File: config.mk
export PLATFORM = ihp-sg13g2
export DESIGN_NAME = adder_result_packer
export DESIGN_NICKNAME = d
export VERILOG_FILES = /design/src/rtl/adder_result_packer_pkg.sv /design/src/rtl/adder_result_packer_fp_pack_word.sv /design/src/rtl/adder_result_packer.sv
export SDC_FILE = /design/constraint.sdc
export NUM_CORES = 1
export LEC_CHECK = 0
export ABC_AREA = 1
export BUFFER_PORTS_ARGS = -buffer_cell sg13g2_buf_2
export CAP_MARGIN = 10
export CORE_MARGIN = 22
export CORE_UTILIZATION = 59
export CTS_BUF_LIST = sg13g2_buf_16
export CTS_CLUSTER_DIAMETER = 60
export CTS_CLUSTER_SIZE = 6
export DETAILED_ROUTE_END_ITERATION = 10
export PLACE_DENSITY = 0.87
export SLEW_MARGIN = 0
export SYNTH_ARGS = -nofsm -noshare
export SYNTH_HDL_FRONTEND = slang
export SYNTH_SLANG_ARGS = --single-unit
File: constraint.sdc
create_clock -name clk -period 1.7 [get_ports clk]
set_input_delay 0.255 -clock clk [delete_from_list [all_inputs] [get_ports clk]]
set_output_delay 0.255 -clock clk [all_outputs]
set_load 0.01 [all_outputs]
File: src/rtl/adder_result_packer_pkg.sv
// Shared constants, state encoding and the stored-entry layout for the result packer.
// Used by the packing sub-module and the skid-buffered top.
package adder_result_packer_pkg;

  localparam logic [31:0] QNAN_WORD = 32'h7FC0_0000;
  localparam logic [7:0]  EXP_ONES  = 8'hFF;
  localparam logic [7:0]  EXP_ZERO  = 8'h00;

  // Flag vector layout: {invalid, overflow, underflow}
  localparam int FLAG_INV = 2;
  localparam int FLAG_OVF = 1;
  localparam int FLAG_UNF = 0;

  localparam logic [1:0] ST_EMPTY = 2'd0;
  localparam logic [1:0] ST_ONE   = 2'd1;
  localparam logic [1:0] ST_TWO   = 2'd2;

  typedef struct packed {
    logic [31:0] word;
    logic [2:0]  flags;
  } entry_t;

endpackage

File: src/rtl/adder_result_packer_fp_pack_word.sv
// Combinational IEEE-754 single packing with invalid > overflow > underflow > normal priority.
// Zero latency; no flow control of its own.
module fp_pack_word
  import adder_result_packer_pkg::*;
#(
  parameter bit QNAN_CANON = 1'b1
) (
  input  logic        sign,
  input  logic [7:0]  exp,
  input  logic [22:0] mant,
  input  logic [2:0]  flags,
  output logic [31:0] word
);

  always_comb begin
    word = {sign, exp, mant};
    if (flags[FLAG_INV]) begin
      word = QNAN_CANON ? QNAN_WORD : {sign, EXP_ONES, mant};
    end else if (flags[FLAG_OVF]) begin
      word = {sign, EXP_ONES, 23'h0};
    end else if (flags[FLAG_UNF]) begin
      word = {sign, EXP_ZERO, mant};
    end
  end

endmodule

File: src/rtl/adder_result_packer.sv
// Packs adder results into IEEE-754 words behind a two-entry skid buffer; accept-to-out_valid is one cycle.
// in_ready is registered and drops only when both entries are held; output holds steady under out_ready=0.
module adder_result_packer
  import adder_result_packer_pkg::*;
#(
  parameter bit QNAN_CANON = 1'b1
) (
  input  logic        clk,
  input  logic        rst_n,
  input  logic        in_valid,
  output logic        in_ready,
  input  logic        in_sign,
  input  logic [22:0] in_mant,
  input  logic [7:0]  in_exp,
  input  logic        in_overflow,
  input  logic        in_underflow,
  input  logic        in_invalid,
  output logic        out_valid,
  input  logic        out_ready,
  output logic [31:0] out_result,
  output logic [2:0]  out_flags,
  output logic [2:0]  sticky_flags,
  input  logic        flags_clear,
  output logic [15:0] result_count
);

  logic [1:0]  state_q, state_d;
  logic        in_ready_q;
  entry_t      out_q, out_d;
  entry_t      skid_q, skid_d;
  entry_t      in_entry;
  logic [2:0]  in_flags;
  logic [31:0] in_word;
  logic [2:0]  sticky_q;
  logic [15:0] count_q;
  logic        accept, deliver;

  assign in_flags = {in_invalid, in_overflow, in_underflow};

  fp_pack_word #(
    .QNAN_CANON (QNAN_CANON)
  ) u_pack (
    .sign  (in_sign),
    .exp   (in_exp),
    .mant  (in_mant),
    .flags (in_flags),
    .word  (in_word)
  );

  assign in_entry = '{word: in_word, flags: in_flags};

  assign in_ready     = in_ready_q;
  assign out_valid    = (state_q == ST_ONE) || (state_q == ST_TWO);
  assign out_result   = out_q.word;
  assign out_flags    = out_q.flags;
  assign sticky_flags = sticky_q;
  assign result_count = count_q;

  assign accept  = in_valid && in_ready_q;
  assign deliver = out_valid && out_ready;

  always_comb begin
    state_d = state_q;
    out_d   = out_q;
    skid_d  = skid_q;
    case (state_q)
      ST_EMPTY: begin
        if (accept) begin
          out_d   = in_entry;
          state_d = ST_ONE;
        end
      end
      ST_ONE: begin
        if (accept && deliver) begin
          out_d = in_entry;
        end else if (accept) begin
          skid_d  = in_entry;
          state_d = ST_TWO;
        end else if (deliver) begin
          state_d = ST_EMPTY;
        end
      end
      ST_TWO: begin
        // in_ready is low here, so only the skid promotion can happen
        if (deliver) begin
          out_d   = skid_q;
          state_d = ST_ONE;
        end
      end
      default: begin
        state_d = ST_EMPTY;
      end
    endcase
  end

  always_ff @(posedge clk or negedge rst_n) begin
    if (!rst_n) begin
      state_q    <= ST_EMPTY;
      in_ready_q <= 1'b0;
      out_q      <= '0;
      skid_q     <= '0;
    end else begin
      state_q    <= state_d;
      in_ready_q <= (state_d != ST_TWO);
      out_q      <= out_d;
      skid_q     <= skid_d;
    end
  end

  // A delivery in the clearing cycle still lands in the sticky set
  always_ff @(posedge clk or negedge rst_n) begin
    if (!rst_n) begin
      sticky_q <= '0;
      count_q  <= '0;
    end else begin
      sticky_q <= (flags_clear ? 3'b000 : sticky_q) | (deliver ? out_q.flags : 3'b000);
      if (deliver) begin
        count_q <= count_q + 16'd1;
      end
    end
  end

endmodule
File: ihp-sg13g2_excerpts/config.mk
# Excerpt of ihp-sg13g2/config.mk
# The design's config.mk overrides what is set with ?=.
export DONT_USE_CELLS += \
sg13g2_lgcp_1 \
sg13g2_sighold \
sg13g2_slgcp_1 \
sg13g2_dfrbp_2
export IO_PLACER_V ?= Metal2
export IO_PLACER_H ?= Metal3
export CORE_MARGIN ?= 17.5
export PLACE_DENSITY ?= 0.65
export MIN_ROUTING_LAYER    ?= Metal2
export MAX_ROUTING_LAYER    ?= Metal5
File: ihp-sg13g2_excerpts/tech.lef
# Excerpt of ihp-sg13g2/lef/sg13g2_tech.lef
LAYER Metal2
  TYPE ROUTING ;
  DIRECTION VERTICAL ;
  PITCH 0.48 ;
  WIDTH 0.20 ;
END Metal2
LAYER Metal3
  TYPE ROUTING ;
  DIRECTION HORIZONTAL ;
  PITCH 0.42 ;
  WIDTH 0.20 ;
END Metal3
LAYER Metal4
  TYPE ROUTING ;
  DIRECTION VERTICAL ;
  PITCH 0.48 ;
  WIDTH 0.20 ;
END Metal4
LAYER Metal5
  TYPE ROUTING ;
  DIRECTION HORIZONTAL ;
  PITCH 0.42 ;
  WIDTH 0.20 ;
END Metal5
# Excerpt of ihp-sg13g2/lef/sg13g2_stdcell.lef
SITE CoreSite
  CLASS CORE ;
  SIZE 0.48 BY 3.78 ;
END CoreSite
File: ihp-sg13g2_excerpts/setRC.tcl
# Excerpt of ihp-sg13g2/setRC.tcl
# kohm/um and pF/um, for estimates until the routed wires are extracted.
set_layer_rc -layer Metal2 -resistance 2.53519E-03 -capacitance 1.69121E-04
set_layer_rc -layer Metal3 -resistance 1.54329E-03 -capacitance 1.82832E-04
set_layer_rc -layer Metal4 -resistance 6.31424E-04 -capacitance 1.66454E-04
set_layer_rc -layer Metal5 -resistance 6.84051E-04 -capacitance 8.57431E-05
set_wire_rc -signal -resistance 2.07259E-03 -capacitance 1.73072E-04
set_wire_rc -clock -resistance 2.48603E-03 -capacitance 1.44812E-04
File: ihp-sg13g2_excerpts/cells.lib
/* Excerpt of the cell library that the flow read, with its values unchanged. Cells: for some kinds
   of gate, the type with the most instances after synthesis (run 1). It also covers part of the
   worst setup path after layout (run 1). Delay tables are given for some arcs of that path. The
   other tables are samples, cut to their first index points. Other cells, attributes and tables are
   omitted. */
/* ihp-sg13g2/lib/sg13g2_stdcell_typ_1p20V_25C.lib */
library (sg13g2_stdcell_typ_1p20V_25C) {
  delay_model : table_lookup;
  capacitive_load_unit (1,pf);
  leakage_power_unit : "1pW";
  time_unit : "1ns";
  voltage_unit : "1V";
  input_threshold_pct_fall : 50;
  input_threshold_pct_rise : 50;
  nom_temperature : 25;
  nom_voltage : 1.2;
  output_threshold_pct_fall : 50;
  output_threshold_pct_rise : 50;
  slew_lower_threshold_pct_fall : 20;
  slew_lower_threshold_pct_rise : 20;
  slew_upper_threshold_pct_fall : 80;
  slew_upper_threshold_pct_rise : 80;
  operating_conditions (sg13g2_stdcell_typ_1p20V_25C) {
    process : 1;
    temperature : 25;
    voltage : 1.2;
  }
  lu_table_template (TIMING_DELAY_7x7ds1) {
    variable_1 : input_net_transition;
    variable_2 : total_output_net_capacitance;
  }
  power_lut_template (passive_POWER_7x1ds1) {
    variable_1 : input_transition_time;
  }
  cell (sg13g2_a21oi_1) {
    area : 9.072;
    cell_leakage_power : 114.477;
    pin (Y) {
      direction : "output";
      function : "!((A1*A2)+B1)";
    }
    pin (A1) {
      direction : "input";
      capacitance : 0.00301392;
    }
    pin (A2) {
      direction : "input";
      capacitance : 0.00304949;
    }
    pin (B1) {
      direction : "input";
      capacitance : 0.00287829;
    }
  }
  cell (sg13g2_dfrbpq_1) {
    area : 48.9888;
    cell_leakage_power : 510.516;
    pin (Q) {
      direction : "output";
      function : "IQ";
      timing () {
        related_pin : "CLK";
        timing_sense : non_unate;
        timing_type : rising_edge;
        cell_rise (TIMING_DELAY_7x7ds1) {
          index_1 ("0.0186, 0.0966, 0.174, 0.3294, 0.6408, 1.263, 2.5074");
          index_2 ("0.001, 0.0234, 0.039, 0.0648, 0.108, 0.18, 0.3");
          values ( \
            "0.156312, 0.221556, 0.264872, 0.336742, 0.456284, 0.655461, 0.98727", \
            "0.193883, 0.259702, 0.303134, 0.374646, 0.494267, 0.693571, 1.02603", \
            "0.219552, 0.28525, 0.328671, 0.400172, 0.519756, 0.718981, 1.05283", \
            "0.258003, 0.323679, 0.367198, 0.438686, 0.558207, 0.75734, 1.0894", \
            "0.313349, 0.378983, 0.422406, 0.494019, 0.613563, 0.812697, 1.14462", \
            "0.389671, 0.455303, 0.498808, 0.570266, 0.689911, 0.889149, 1.22102", \
            "0.492522, 0.55849, 0.601935, 0.673454, 0.793027, 0.992345, 1.32417" \
          );
        }
      }
    }
    pin (CLK) {
      direction : "input";
      capacitance : 0.00276968;
      internal_power () {
        rise_power (passive_POWER_7x1ds1) {
          index_1 ("0.0186, 0.0966, 0.174");
          values ( \
            "0.0110468, 0.0106605, 0.0106869" \
          );
        }
      }
    }
    pin (D) {
      direction : "input";
      capacitance : 0.00141962;
    }
    pin (RESET_B) {
      direction : "input";
      capacitance : 0.00508666;
    }
    ff (IQ,IQN) {
      clear : "RESET_B'";
      clocked_on : "CLK";
      next_state : "D";
    }
  }
  cell (sg13g2_inv_1) {
    area : 5.4432;
    cell_leakage_power : 63.0032;
    pin (Y) {
      direction : "output";
      function : "!(A)";
    }
    pin (A) {
      direction : "input";
      capacitance : 0.00286745;
    }
  }
  cell (sg13g2_nand4_1) {
    area : 10.8864;
    pin (Y) {
      direction : "output";
      function : "!(A*B*C*D)";
      timing () {
        related_pin : "A";
        timing_sense : negative_unate;
        timing_type : combinational;
        cell_fall (TIMING_DELAY_7x7ds1) {
          index_1 ("0.0186, 0.0966, 0.174, 0.3294, 0.6408, 1.263, 2.5074");
          index_2 ("0.001, 0.0234, 0.039, 0.0648, 0.108, 0.18, 0.3");
          values ( \
            "0.0571422, 0.23621, 0.358715, 0.560983, 0.899797, 1.46363, 2.40448", \
            "0.0832838, 0.269501, 0.392465, 0.595222, 0.934148, 1.49842, 2.43911", \
            "0.101703, 0.302745, 0.426483, 0.629321, 0.968394, 1.53301, 2.47339", \
            "0.128065, 0.362824, 0.492718, 0.69756, 1.03638, 1.60097, 2.54196", \
            "0.166688, 0.458366, 0.607765, 0.829731, 1.17673, 1.74079, 2.68016", \
            "0.222943, 0.598115, 0.783269, 1.04512, 1.43144, 2.02012, 2.9652", \
            "0.306275, 0.798252, 1.03454, 1.36326, 1.83016, 2.50546, 3.51282" \
          );
        }
      }
    }
    pin (A) {
      direction : "input";
      capacitance : 0.00287103;
    }
    pin (B) {
      direction : "input";
      capacitance : 0.00301034;
    }
    pin (C) {
      direction : "input";
      capacitance : 0.00302907;
    }
    pin (D) {
      direction : "input";
      capacitance : 0.00299934;
    }
  }
  cell (sg13g2_o21ai_1) {
    area : 9.072;
    cell_leakage_power : 126.64;
    pin (Y) {
      direction : "output";
      function : "!((A1+A2)*B1)";
    }
    pin (A1) {
      direction : "input";
      capacitance : 0.00337155;
    }
    pin (A2) {
      direction : "input";
      capacitance : 0.0033406;
    }
    pin (B1) {
      direction : "input";
      capacitance : 0.00320963;
    }
  }
}
# Cells and area after synthesis (run 1), for the excerpt's cell types
[synth_cell_usage]
columns = ["lib_cell", "count", "area_um2"]
rows = [
  ["dfrbpq_1", 92, 4507.0],
  ["a21oi_1", 78, 707.6],
  ["inv_1", 59, 321.1],
  ["o21ai_1", 41, 372.0],
  ["nand4_1", 3, 32.7],
  ["other types (17)", 166, 1674.7],
  ["total", 439, 7615.0],
]

# Slew, load and delay along the final worst setup path (run 1)
# Extracted parasitics: loads include the wires, and delays are computed at the effective capacitance, not at the whole load.
[layout_launch]
path_type = "register to register"
launch_clock_arrival_ns = 0.2042
[layout_path_arcs]
columns = ["lib_cell", "arc", "edge_in_out", "wire_delay_in_ns", "input_transition_ns", "fanout", "load_cap_pF", "arc_delay_ns", "t_out_ns"]
rows = [
  ["dfrbpq_1", "CLK -> Q", "rise -> rise", 0.0000, 0.0241, 5, 0.0246, 0.2273, 0.4315],
  ["nand2_1", "A -> Y", "rise -> fall", 0.0000, 0.1056, 1, 0.0078, 0.0894, 0.5210],
  ["nor2_2", "A -> Y", "fall -> rise", 0.0001, 0.0679, 2, 0.0137, 0.0946, 0.6157],
  ["nand4_1", "A -> Y", "rise -> fall", 0.0002, 0.0771, 1, 0.0081, 0.1350, 0.7509],
  ["nor3_2", "C -> Y", "fall -> rise", 0.0001, 0.1261, 4, 0.0167, 0.1502, 0.9012],
  ["nand4_1", "A -> Y", "rise -> fall", 0.0002, 0.1462, 2, 0.0101, 0.1749, 1.0763],
  ["nor3_1", "C -> Y", "fall -> rise", 0.0002, 0.1552, 2, 0.0070, 0.1506, 1.2271],
  ["nand2_1", "A -> Y", "rise -> fall", 0.0001, 0.1391, 1, 0.0051, 0.0828, 1.3100],
  ["nand2_1", "A -> Y", "fall -> rise", 0.0000, 0.0599, 1, 0.0065, 0.0523, 1.3623],
  ["nand2_1", "A -> Y", "rise -> fall", 0.0001, 0.0469, 1, 0.0035, 0.0496, 1.4120],
]
[layout_capture]
t_arrival_ns = 1.4120
t_required_ns = 1.7916
slack_ns = 0.3796

==> metrics.md, run 1 <==
| Metric | Value |
|---|---|
| Share of the synthesized area in the top cell type | 0.5919 |
| Number of global-route vias before repair | 3438 |
| Max Fclk | 757.3 MHz |
| Tmin final | 1.320 ns |
| Die area | 24840 um^2 |
| Hold slack | 0.2416 ns |
| Cell Area, Synth | 7615 um^2 |
| Final Wtd Congestion | 0.5331 |
| Comb pwr share | 0.182 |
| Core area | 12420 um^2 |
| Drt pass-1 iters | 4 |
| Setup Fix Bufs, Post-CTS | 0 |
| Final Max Tran Viols | 0 |
| Failing checks | fanout limit |
| DRC Markers | 0 |
| Design Area, Final | 9500 um^2 |
| Kind of critical path | flop to flop |
| Filler cell count | 499 |
| Slew @ Worst Pin | 0.3019 ns |
| Peak supply drop | 18.42 mV |
| Library cells used by synthesis | 22 |
| CTS root buf | buf_16 |
| Antenna violations before repair | 0 |
| Pwr/cell area | 807.7 nW/um^2 |
| Global Route Usage Sum | 0.08207 |
| Fin nets | 624 |
| WP data required | 1.79 ns |
| Fin crit share | 0.7767 |
| Clock share of power | 0.270 |
| Worst skew pair latency | 0.21 ns |
| Setup WS pre-CTS | 0.3010 ns |
| DR vias | 3375 |
| Share of cells above drive strength 1 | 0.2167 |
| I/O pins | 96 |
| Post-synth top area cell | dfrbpq_1 |
| Num CTS Buffers | 17 |
| P&R area growth vs syn | 24.76% |
| Sw Share | 0.2106 |
| Final setup fails | 0 |
| WL/cell | 24.59 um |
| CTS tree | built |
| Reg power frac | 0.549 |
| PnR worst setup slack | 0.3796 ns |
| Total grt overflow | 0 |
| CTS Sinks | 92 |
| Int Pwr | 0.006058 W |
| Maximum clock path buffer count | 2 |
| Sequential share of the synthesized area | 0.5919 |
| Synthesized flop and latch total | 92 |
| Max Cap Violations | 0 |
| DP Cell Count | 565 |
| Die H | 157.6 um |
| Mean area per synthesized cell | 17.35 um^2 |
| Result of the run | complete, but fails checks |
| Worst hold path class | input port to flop |
| Startpoint Class | flop |
| Max-fanout violation count | 1 |
| Cell count after synthesis | 439 |
| Syn nets | 479 |
| CP Max Fanout | 5 |
| First-pass GRT wire length | 22.71 mm |
| Sw power | 0.001616 W |
| Worst-path clk slew | 0.02 ns |
| Die width | 157.6 um |
| Pin count of the biggest net entering global routing | 17 |
| Routed vias/inst | 5.759 |
| Post-cts resize count | 0 |
| Leakage power | 260.4 nW |
| IO buf count | 95 |
| Final hold viol count | 0 |
| Unrepaired setup endpoints after global routing | false |
| Tap cells | 0 |
| Drt initial violations | 146 |
| Setup TNS | 0 ns |
| Top cells by area, synth | dfrbpq_1 59%, a21oi_1 9.3%, mux2_1 5.5%, o21ai_1 4.9%, inv_1 4.2% |
| Routed wire length | 14.41 mm |
| H-Tree Depth | 4 |
| Detailed placement HPWL | 11.58 mm |
| Initial core utilization | 0.6132 |
| DP Area | 8707 um^2 |
| Row cnt | 29 |
| Worst path arrival time | 1.41 ns |
| Worst Clk Skew | 0.006845 ns |
| Normalized max-slew margin | 0.8796 |
| Hold buffers post-CTS | 0 |
| YS warnings | 1 |
| Ant. Diodes | 0 |
| Crit end category | flop |
| DRT antenna net count | 0 |
| Layout Cells excl Fill | 586 |
[power by group through the flow]
stage | sequential, W | combinational (W) | clock, W
after CTS | 0.00422 | 0.00142 | 0.00209
after global routing | 0.00426 | 0.00156 | 0.00216
after detailed placement | 0.00423 | 0.00141 | 0
after global placement | 0.00421 | 0.00134 | 0
final | 0.00421 | 0.00139 | 0.00207
after floorplan | 0.00426 | 0.000715 | 0
[sequential cells by signal, indices dropped and copies added (netlist names)]
signal	cells
state_q	2
out_flags	3
sticky_flags	3
result_count	16
skid_q	35
in_ready	1
out_result	32
[layout by cell type (no fill, tap or decap), types with 2 or more instances in the layout]
master / n
inv_1: 63
buf_16: 17
nand2_2: 3
nand4_1: 3
dfrbpq_1: 92
nor2_1: 36
a21oi_1: 78
buf_2: 100
mux2_1: 23
xor2_1: 4
nor2_2: 2
nor3_2: 2
o21ai_1: 41
buf_1: 54
nand3_1: 30
nand2_1: 21
nor3_1: 2
xnor2_1: 10
[cells in the mapped netlist, drive strengths merged]
cell type	instances
xor2	4
nor3	4
inv	60
buf	28
nand3	30
nand2	24
and2	1
a21oi	78
nor2b	2
o21ai	41
nor2	38
a21o	1
nand4	3
dfrbpq	92
xnor2	10
mux2	23
[critical path, stage by stage, from the launching register on]
cell	delay [ns]
dfrbpq_1	0.23
nand2_1	0.09
nor2_2	0.09
nand4_1	0.13
nor3_2	0.15
nand4_1	0.17
nor3_1	0.15
nand2_1	0.08
nand2_1	0.05
nand2_1	0.05
[path summary, 6_finish.rpt]
check	from	endpoint	slack, ns	cells past startpoint
setup / recovery	result_count[0]$_DFFE_PN0P_	result_count[14]$_DFFE_PN0P_	0.38	9
hold / removal	in_mant[0]	skid_q[3]$_DFFE_PN0P_	0.24	3
setup reg to reg	result_count[0]$_DFFE_PN0P_	result_count[14]$_DFFE_PN0P_	0.38	9
hold reg to reg	result_count[15]$_DFFE_PN0P_	result_count[15]$_DFFE_PN0P_	0.28	1
max in group asynchronous	rst_n	skid_q[7]$_DFFE_PN0P_	0.88	3
min in group asynchronous	rst_n	skid_q[25]$_DFFE_PN0P_	0.31	1
[final cells by class]
type / count / area [um^2] / share of cell area
Multi-Input combinational cell: 259 / 2569 / 0.2704
Clock buffer: 17 / 771.1 / 0.08117
Clock inverter: 4 / 21.77 / 0.002292
Inverter: 60 / 332.0 / 0.03495
Timing Repair Buffer: 154 / 1299 / 0.1367
Sequential cell: 92 / 4507 / 0.4744
[per-layer routing]
| metal | vias up | wire [um] | GRT usage |
|---|---|---|---|
| Metal1 | 1815 | - | - |
| Metal2 | 1477 | 8013 | 0.2205 |
| Metal3 | 83 | 5790 | 0.1161 |
| Metal4 | 0 | 607 | 0.005273 |
| Metal5 | - | 0 | 0 |
[cell families (layout without fill, tap and decap cells)]
family | Yosys count | in the layout | synth area share
AO/OA/AOI/OAI | 120 | 120 | 0.1434
AND/OR/NAND/NOR | 102 | 102 | 0.1125
buffers and inverters | 88 | 235 | 0.07076
multiplexers | 23 | 23 | 0.05480
flip-flops | 92 | 92 | 0.5919
XOR/XNOR | 14 | 14 | 0.02669
[metrics by stage]
stage	power, W	utilization
3_3_place_gp	0.005555	0.7012
6_report	0.007674	0.7651
2_1_floorplan	0.004977	-
4_1_cts	0.007730	0.7651
5_1_grt	0.007988	0.7651
3_5_place_dp	0.005641	0.7012
Note: power is estimated with default switching activity, not from simulation.
==> run 2: changes to the inputs <==
--- a/config.mk
+++ b/config.mk
@@ -5,16 +5,16 @@
 export SDC_FILE = /design/constraint.sdc
 export NUM_CORES = 1
 export LEC_CHECK = 0
-export ABC_AREA = 1
+export ABC_AREA = 0
 export BUFFER_PORTS_ARGS = -buffer_cell sg13g2_buf_2
 export CAP_MARGIN = 10
 export CORE_MARGIN = 22
-export CORE_UTILIZATION = 59
+export CORE_UTILIZATION = 49
 export CTS_BUF_LIST = sg13g2_buf_16
 export CTS_CLUSTER_DIAMETER = 60
 export CTS_CLUSTER_SIZE = 6
 export DETAILED_ROUTE_END_ITERATION = 10
-export PLACE_DENSITY = 0.87
+export PLACE_DENSITY = 0.78
 export SLEW_MARGIN = 0
 export SYNTH_ARGS = -nofsm -noshare
 export SYNTH_HDL_FRONTEND = slang
==> constraint.sdc (replaced) <==
create_clock -name clk -period 1.1 [get_ports clk]
set_input_delay 0.165 -clock clk [delete_from_list [all_inputs] [get_ports clk]]
set_output_delay 0.165 -clock clk [all_outputs]
set_load 0.01 [all_outputs]
==> run 2 against run 1 <==
Compared with the run above: the flow still finishes with violations (fanout limit); fmax is 29% higher; area after synthesis is 2.2% lower; routed wire length is 2.9% higher; hold slack worse by 0.099 ns; first-iteration DRC count is 4.8% higher; clock power is 57% higher; count of clock-buffer cells in the layout stayed put; combinational power is 79% higher; die area is 13% higher; highest routed layer unchanged.
==> metrics.md, run 2 <==
| Metric | Value |
|---|---|
| Drt initial violations | 153 (was 146) |
| DP Cell Count | 516 (was 565) |
| DRC Markers | 0 (unchanged) |
| Max-fanout violation count | 1 (unchanged) |
| Num CTS Buffers | 17 (unchanged) |
| Worst Clk Skew | 0.006789 ns (was 0.006845 ns) |
| Top cells by area, synth | dfrbpq_1 60%, mux2_1 9.5%, nand2_1 8.4%, o21ai_1 7.1%, xnor2_1 2.5% (was dfrbpq_1 59%, a21oi_1 9.3%, mux2_1 5.5%, o21ai_1 4.9%, inv_1 4.2%) |
| Die width | 167.3 um (was 157.6 um) |
| Mean area per synthesized cell | 19.45 um^2 (was 17.35 um^2) |
| Post-layout util | 0.6429 (was 0.7651) |
| Fin crit share | 0.9331 (was 0.7767) |
| WL/cell | 27.40 um (was 24.59 um) |
| First-pass GRT wire length | 22.99 mm (was 22.71 mm) |
| H-Tree Depth | 4 (unchanged) |
| Hold slack | 0.1424 ns (was 0.2416 ns) |
| Startpoint Class | flop (unchanged) |
| CP Max Fanout | 6 (was 5) |
| DR vias | 3200 (was 3375) |
| Final setup fails | 0 (unchanged) |
| Int Pwr | 0.009713 W (was 0.006058 W) |
| CP max-delay cell | and4_2 (was dfrbpq_1) |
| CTS root buf | buf_16 (unchanged) |
| Final Max Tran Viols | 0 (unchanged) |
| Die H | 167.3 um (was 157.6 um) |
| Pin count of the biggest net entering global routing | 17 (unchanged) |
| Final Wtd Congestion | 0.5692 (was 0.5331) |
| Failing checks | fanout limit (unchanged) |
| Worst path cell trace | and3_2, and4_2, buf_2, nand3_1, xnor2_1 (was nand2_1, nor2_2, nand4_1, nor3_2, nand4_1, nor3_1, nand2_1, nand2_1, nand2_1) |
| Crit end category | flop (unchanged) |
| CP max stage delay | 0.23 ns (about the same) |
| Tap cells | 0 (unchanged) |
| Most frequent cells after synthesis | 92 x dfrbpq_1, 86 x nand2_1, 58 x o21ai_1, 39 x mux2_1, 20 x a21oi_1 (was 92 x dfrbpq_1, 78 x a21oi_1, 59 x inv_1, 41 x o21ai_1, 36 x nor2_1) |
| Cell count after synthesis | 383 (was 439) |
| Post-synth top area cell | dfrbpq_1 (unchanged) |
| DRT antenna net count | 0 (unchanged) |
| Leakage power | 409.2 nW (was 260.4 nW) |
| Row cnt | 32 (was 29) |
| Most flops, register | skid_q (unchanged) |
| Worst path arrival time | 1.12 ns (was 1.41 ns) |
| IO buf count | 95 (unchanged) |
| Normalized max-slew margin | 0.9026 (was 0.8796) |
| Syn nets | 423 (was 479) |
| Core area | 14860 um^2 (was 12420 um^2) |
| Peak supply drop | 14.73 mV (was 18.42 mV) |
| Pwr/cell area | 1288 nW/um^2 (was 807.7 nW/um^2) |
| Initial core utilization | 0.5012 (was 0.6132) |
| P&R area growth vs syn | 28.28% (was 24.76%) |
| Global Route Usage Sum | 0.07136 (was 0.08207) |
| Share of the synthesized area in the top cell type | 0.6050 (was 0.5919) |
| Kind of critical path | flop to flop (unchanged) |
| Reg power frac | 0.534 (was 0.549) |
| WP data required | 1.19 ns (was 1.79 ns) |
| Sw power | 0.002597 W (was 0.001616 W) |
| Comb pwr share | 0.202 (was 0.182) |
| Result of the run | complete, but fails checks (unchanged) |
| Most frequent cell after synthesis | dfrbpq_1 (unchanged) |
| Max reg flops | 35 (unchanged) |
| Worst hold path class | input port to flop (unchanged) |
| Worst-path clk slew | 0.02 ns (about the same) |
| Max Fclk | 974.3 MHz (was 757.3 MHz) |
| Clock share of power | 0.264 (was 0.270) |
| Cell Area, Synth | 7450 um^2 (was 7615 um^2) |
| Max Cap Violations | 0 (unchanged) |
| Slew @ Worst Pin | 0.2443 ns (was 0.3019 ns) |
| Total grt overflow | 0 (unchanged) |
| Sw Share | 0.2110 (was 0.2106) |
| Most common cell after layout, fill and taps aside | buf_2 (unchanged) |
| CTS tree | built (unchanged) |
| Tmin final | 1.026 ns (was 1.320 ns) |
| Number of global-route vias before repair | 3410 (was 3438) |
| Sequential share of the synthesized area | 0.6050 (was 0.5919) |
| CTS Sinks | 92 (unchanged) |
| Drt pass-1 iters | 4 (unchanged) |
| Hold buffers post-CTS | 0 (unchanged) |
| Worst skew pair latency | 0.21 ns (about the same) |
| Antenna violations before repair | 0 (unchanged) |
| Ant. Diodes | 0 (unchanged) |
| Die area | 27990 um^2 (was 24840 um^2) |
| YS warnings | 1 (unchanged) |
| Unrepaired setup endpoints after global routing | false (unchanged) |
| Routed vias/inst | 5.915 (was 5.759) |
| I/O pins | 96 (unchanged) |
| Routed wire length | 14.83 mm (was 14.41 mm) |
| Maximum clock path buffer count | 2 (unchanged) |
| Setup TNS | 0 ns (unchanged) |
| Top_reg_cell synth | dfrbpq_1 (unchanged) |
| Fin nets | 579 (was 624) |
| Library cells used by synthesis | 25 (was 22) |
| Detailed placement HPWL | 11.62 mm (was 11.58 mm) |
| Most frequent cells in the layout | 104 x buf_2, 91 x dfrbpq_1, 86 x nand2_1, 58 x o21ai_1, 42 x buf_1 (was 100 x buf_2, 92 x dfrbpq_1, 78 x a21oi_1, 63 x inv_1, 54 x buf_1) |
| Share of cells above drive strength 1 | 0.2643 (was 0.2167) |
| Synthesized flop and latch total | 92 (unchanged) |
| Layout Cells excl Fill | 541 (was 586) |
| Final hold viol count | 0 (unchanged) |
==> run 2: power by group through the flow <==
stage / Clock (W) / Combinational [W] / Sequential [W]
global placement: 0 / 0.00240 / 0.00656
finish: 0.00326 / 0.00249 / 0.00657
detailed placement: 0 / 0.00249 / 0.00661
CTS: 0.00328 / 0.00251 / 0.00658
floorplan: 0 / 0.00122 / 0.00665
global route: 0.00338 / 0.00272 / 0.00666
==> run 2: worst max-delay path, delay by kind of cell, from the launching register on <==
kind,cells,cell delay [ns]
AND/OR/NAND/NOR,3,0.49
flip-flops,1,0.20
buffers and inverters,1,0.11
XOR/XNOR,1,0.10
==> run 2: cell type report <==
cell class | instances | area (um^2)
Multi-Input combinational cell | 259 | 2673
Sequential cell | 92 | 4509
Fill cell | 703 | 5307
Inverter | 7 | 38.10
Timing Repair Buffer | 162 | 1544
Clock inverter | 4 | 21.77
Clock buffer | 17 | 771.1
==> run 2: per-layer routing <==
layer   wire length [um]  part of all wire  up-vias  GRT usage
Metal2              8045              0.54     1485     0.1816
Metal5                 0                 0        -          0
Metal3              6607              0.45       35     0.1117
Metal4               174             0.012        0  0.0003222
Metal1                 -                 -     1680          -
==> run 2: what timing repair did <==
item	in CTS	in global routing
endpoints found under the hold margin	0	0
setup buffers	0	4
gates resized for setup	0	9
setup endpoints to repair	0	58
==> run 2: final timing paths <==
check	from	to	slack [ns]	depth (start not counted)
setup / recovery	result_count[2]$_DFFE_PN0P_	result_count[9]$_DFFE_PN0P_	0.07	5
hold reg to reg	skid_q[22]$_DFFE_PN0P_	skid_q[22]$_DFFE_PN0P_	0.28	2
max in group asynchronous	rst_n	out_result[17]$_DFFE_PN0P_	0.49	3
min in group asynchronous	rst_n	out_flags[2]$_DFFE_PN0P_	0.23	2
hold / removal	in_mant[10]	skid_q[13]$_DFFE_PN0P_	0.14	3
setup reg to reg	result_count[2]$_DFFE_PN0P_	result_count[9]$_DFFE_PN0P_	0.07	5
==> run 2: cell families after synthesis <==
| kind of cell | share of synthesized area |
|---|---|
| AND/OR/NAND/NOR | 0.1286 |
| AO/OA/AOI/OAI | 0.1011 |
| XOR/XNOR | 0.03312 |
| flip-flops | 0.6050 |
| buffers and inverters | 0.03726 |
| multiplexers | 0.09498 |
==> run 2: per-stage QoR <==
step	power (W)	instance area [um^2]	setup WS, ns
floorplan	0.007866	7450	0.04000
global placement	0.008965	8718	0.05012
detailed placement	0.009099	8718	0.01461
CTS	0.01236	9511	0.007920
global route	0.01277	9556	0.001364
finish	0.01231	9556	0.07360
==> run 3: changes to the inputs <==
--- a/config.mk
+++ b/config.mk
@@ -9,12 +9,12 @@
 export BUFFER_PORTS_ARGS = -buffer_cell sg13g2_buf_2
 export CAP_MARGIN = 10
 export CORE_MARGIN = 22
-export CORE_UTILIZATION = 49
+export CORE_UTILIZATION = 35
 export CTS_BUF_LIST = sg13g2_buf_16
 export CTS_CLUSTER_DIAMETER = 60
 export CTS_CLUSTER_SIZE = 6
 export DETAILED_ROUTE_END_ITERATION = 10
-export PLACE_DENSITY = 0.78
+export RECOVER_POWER = 100
 export SLEW_MARGIN = 0
 export SYNTH_ARGS = -nofsm -noshare
 export SYNTH_HDL_FRONTEND = slang
==> run 3 against run 2 <==
Compared with the run above: the run still ends with fanout limit unresolved; count of clock-buffer cells in the layout did not move; register-to-register slack worse by 0.02 ns; die area up 29%; core utilization shrank 19 points; sequential share of layout area grew 0.23 points; setup slack got worse by 0.022 ns; power fell by 1.3%; non-clock buffer count grew 4.
==> metrics.md, run 3 (same netlist as run 2, synthesis figures left out) <==
| Metric | Value |
|---|---|
| Metal4 wire length | 182 um (was 174 um) |
| Most flops, register | skid_q (unchanged) |
| Failing checks | fanout limit (unchanged) |
| Final Max Tran Viols | 0 (unchanged) |
| Num CTS Buffers | 17 (unchanged) |
| Worst hold path class | input port to flop (unchanged) |
| Tmin final | 1.048 ns (was 1.026 ns) |
| Share of cells above drive strength 1 | 0.1780 (was 0.2643) |
| Max Cap Violations | 0 (unchanged) |
| Most frequent cells in the layout | 95 x buf_1, 90 x dfrbpq_1, 86 x nand2_1, 58 x o21ai_1, 55 x buf_2 (was 104 x buf_2, 91 x dfrbpq_1, 86 x nand2_1, 58 x o21ai_1, 42 x buf_1) |
| H-Tree Depth | 4 (unchanged) |
| First-pass GRT wire length | 23.16 mm (was 22.99 mm) |
| Worst path arrival time | 1.12 ns (about the same) |
| Slew @ Worst Pin | 0.2447 ns (was 0.2443 ns) |
| I/O pins | 96 (unchanged) |
| Pwr/cell area | 1277 nW/um^2 (was 1288 nW/um^2) |
| Worst-path clk slew | 0.02 ns (about the same) |
| CP max stage delay | 0.23 ns (about the same) |
| CP top delay family | simple AND/OR/NAND/NOR gates (unchanged) |
| Normalized max-slew margin | 0.9024 (was 0.9026) |
| Metal2 wire length | 7.738 mm (was 8.045 mm) |
| Routed vias/inst | 5.725 (was 5.915) |
| CP max-delay cell | or2_2 (was and4_2) |
| CTS Sinks | 92 (unchanged) |
| Result of the run | complete, but fails checks (unchanged) |
| Initial core utilization | 0.3566 (was 0.5012) |
| Die H | 189.9 um (was 167.3 um) |
| Fin nets | 583 (was 579) |
| WP data required | 1.17 ns (was 1.19 ns) |
| Total grt overflow | 0 (unchanged) |
| Row cnt | 38 (was 32) |
| Peak supply drop | 10.09 mV (was 14.73 mV) |
| IO buf count | 95 (unchanged) |
| Ant. Diodes | 0 (unchanged) |
| Hold buffers post-CTS | 0 (unchanged) |
| Routed wire length | 14.74 mm (was 14.83 mm) |
| Hold slack | 0.1499 ns (was 0.1424 ns) |
| Comb pwr share | 0.196 (was 0.202) |
| DRT antenna net count | 0 (unchanged) |
| Drt pass-1 iters | 4 (unchanged) |
| Antenna violations before repair | 0 (unchanged) |
| CTS tree | built (unchanged) |
| Kind of critical path | flop to flop (unchanged) |
| Design Area, Final | 9515 um^2 (was 9556 um^2) |
| Final hold viol count | 0 (unchanged) |
| Max Fclk | 954.3 MHz (was 974.3 MHz) |
| Final Wtd Congestion | 0.5324 (was 0.5692) |
| P&R area growth vs syn | 27.72% (was 28.28%) |
| Maximum clock path buffer count | 2 (unchanged) |
| Die width | 189.9 um (was 167.3 um) |
| Crit end category | flop (unchanged) |
| Core area | 20890 um^2 (was 14860 um^2) |
| Sw power | 0.002532 W (was 0.002597 W) |
| DP Area | 8827 um^2 (was 8718 um^2) |
| Int Pwr | 0.009619 W (was 0.009713 W) |
| Tap cells | 0 (unchanged) |
| Worst skew pair latency | 0.21 ns (about the same) |
| Max-fanout violation count | 1 (unchanged) |
| Worst path cell trace | nand3b_1, or2_2, buf_8, buf_1, o21ai_1 (was and3_2, and4_2, buf_2, nand3_1, xnor2_1) |
| Sw Share | 0.2083 (was 0.2110) |
| Global Route Usage Sum | 0.05669 (was 0.07136) |
| CTS root buf | buf_16 (unchanged) |
| Die area | 36060 um^2 (was 27990 um^2) |
| Pin count of the biggest net entering global routing | 17 (unchanged) |
| Worst Clk Skew | 0.004148 ns (was 0.006789 ns) |
| Max reg flops | 35 (unchanged) |
| Unrepaired setup endpoints after global routing | true (was false) |
| Drt initial violations | 130 (was 153) |
| Most common cell after layout, fill and taps aside | buf_1 (was buf_2) |
| Fin crit share | 0.9526 (was 0.9331) |
| Leakage power | 769.5 nW (was 409.2 nW) |
| Number of global-route vias before repair | 3393 (was 3410) |
| WL Metal3 | 6.821 mm (was 6.607 mm) |
| Post-layout util | 0.4554 (was 0.6429) |
| WL/cell | 27.05 um (was 27.40 um) |
| Detailed placement HPWL | 11.78 mm (was 11.62 mm) |
| Setup TNS | 0 ns (unchanged) |
| Worst Path Buf+Inv | 2 (was 1) |
| CP Max Fanout | 7 (was 6) |
| DRC Markers | 0 (unchanged) |
| Clock share of power | 0.266 (was 0.264) |
| Final setup fails | 0 (unchanged) |
| Startpoint Class | flop (unchanged) |
| Reg power frac | 0.538 (was 0.534) |
| DR vias | 3120 (was 3200) |
[run 3: cell types whose count changed in the layout (fill, tap and decap cells not counted), sizes merged]
cell / previous run / this run
buf: 179 / 183
[run 3: cell type report]
class                      instances  area (um^2)
clock inverter                     4        21.77
timing repair buffer             166         1493
fill                            1268        11380
clock buffer                      17        771.1
multi-input combinational        259         2680
inverter                           7        38.10
sequential                        92         4511
[run 3: layer usage]
layer | track usage | up-vias | part of all wire
Metal1 | - | 1692 | -
Metal2 | 0.1339 | 1391 | 0.52
Metal3 | 0.09674 | 37 | 0.46
Metal4 | 0 | 0 | 0.012
Metal5 | 0 | - | 0
[run 3: worst register-to-register path: cells and delay by family, from the launching register on]
| kind | cells | stage delay (ns) |
|---|---|---|
| buffers and inverters | 2 | 0.20 |
| DFF | 1 | 0.20 |
| AOI/OAI and AO/OA | 1 | 0.11 |
| and+or+nand+nor | 2 | 0.39 |
[run 3: worst paths after layout]
kind	startpoint	to	slack, ns	cells after the start
min in group asynchronous	rst_n	skid_q[24]$_DFFE_PN0P_	0.41	2
setup / recovery	state_q[1]$_DFF_PN0_	skid_q[16]$_DFFE_PN0P_	0.05	5
hold / removal	in_mant[18]	skid_q[21]$_DFFE_PN0P_	0.15	3
setup reg to reg	state_q[1]$_DFF_PN0_	skid_q[16]$_DFFE_PN0P_	0.05	5
max in group asynchronous	rst_n	out_result[12]$_DFFE_PN0P_	0.38	3
hold reg to reg	result_count[15]$_DFFE_PN0P_	result_count[15]$_DFFE_PN0P_	0.28	1
[run 3: metrics by stage]
stage / power, W / setup WS [ns] / std cells
floorplan: 0.007866 / 0.04000 / 383
global placement: 0.009040 / 0.05789 / 523
detailed placement: 0.009123 / 0.01243 / 523
CTS: 0.01240 / 0.004577 / 544
global route: 0.01270 / -0.005295 / 545
finish: 0.01215 / 0.05209 / 545
[run 3: what timing repair did]
item,in CTS,in global routing
gates cloned,0,0
gates resized for setup,1,10
pin swaps,0,5
hold endpoints to repair,0,0
endpoints found under the setup margin,1,51
setup buffers,0,1
[run 3: power by group through the flow]
stage	logic, W	clock network [W]	registers [W]
floorplan	0.00122	0	0.00665
global placement	0.00248	0	0.00656
detailed placement	0.00254	0	0.00659
CTS	0.00255	0.00329	0.00656
global route	0.00266	0.00341	0.00664
finish	0.00239	0.00323	0.00654
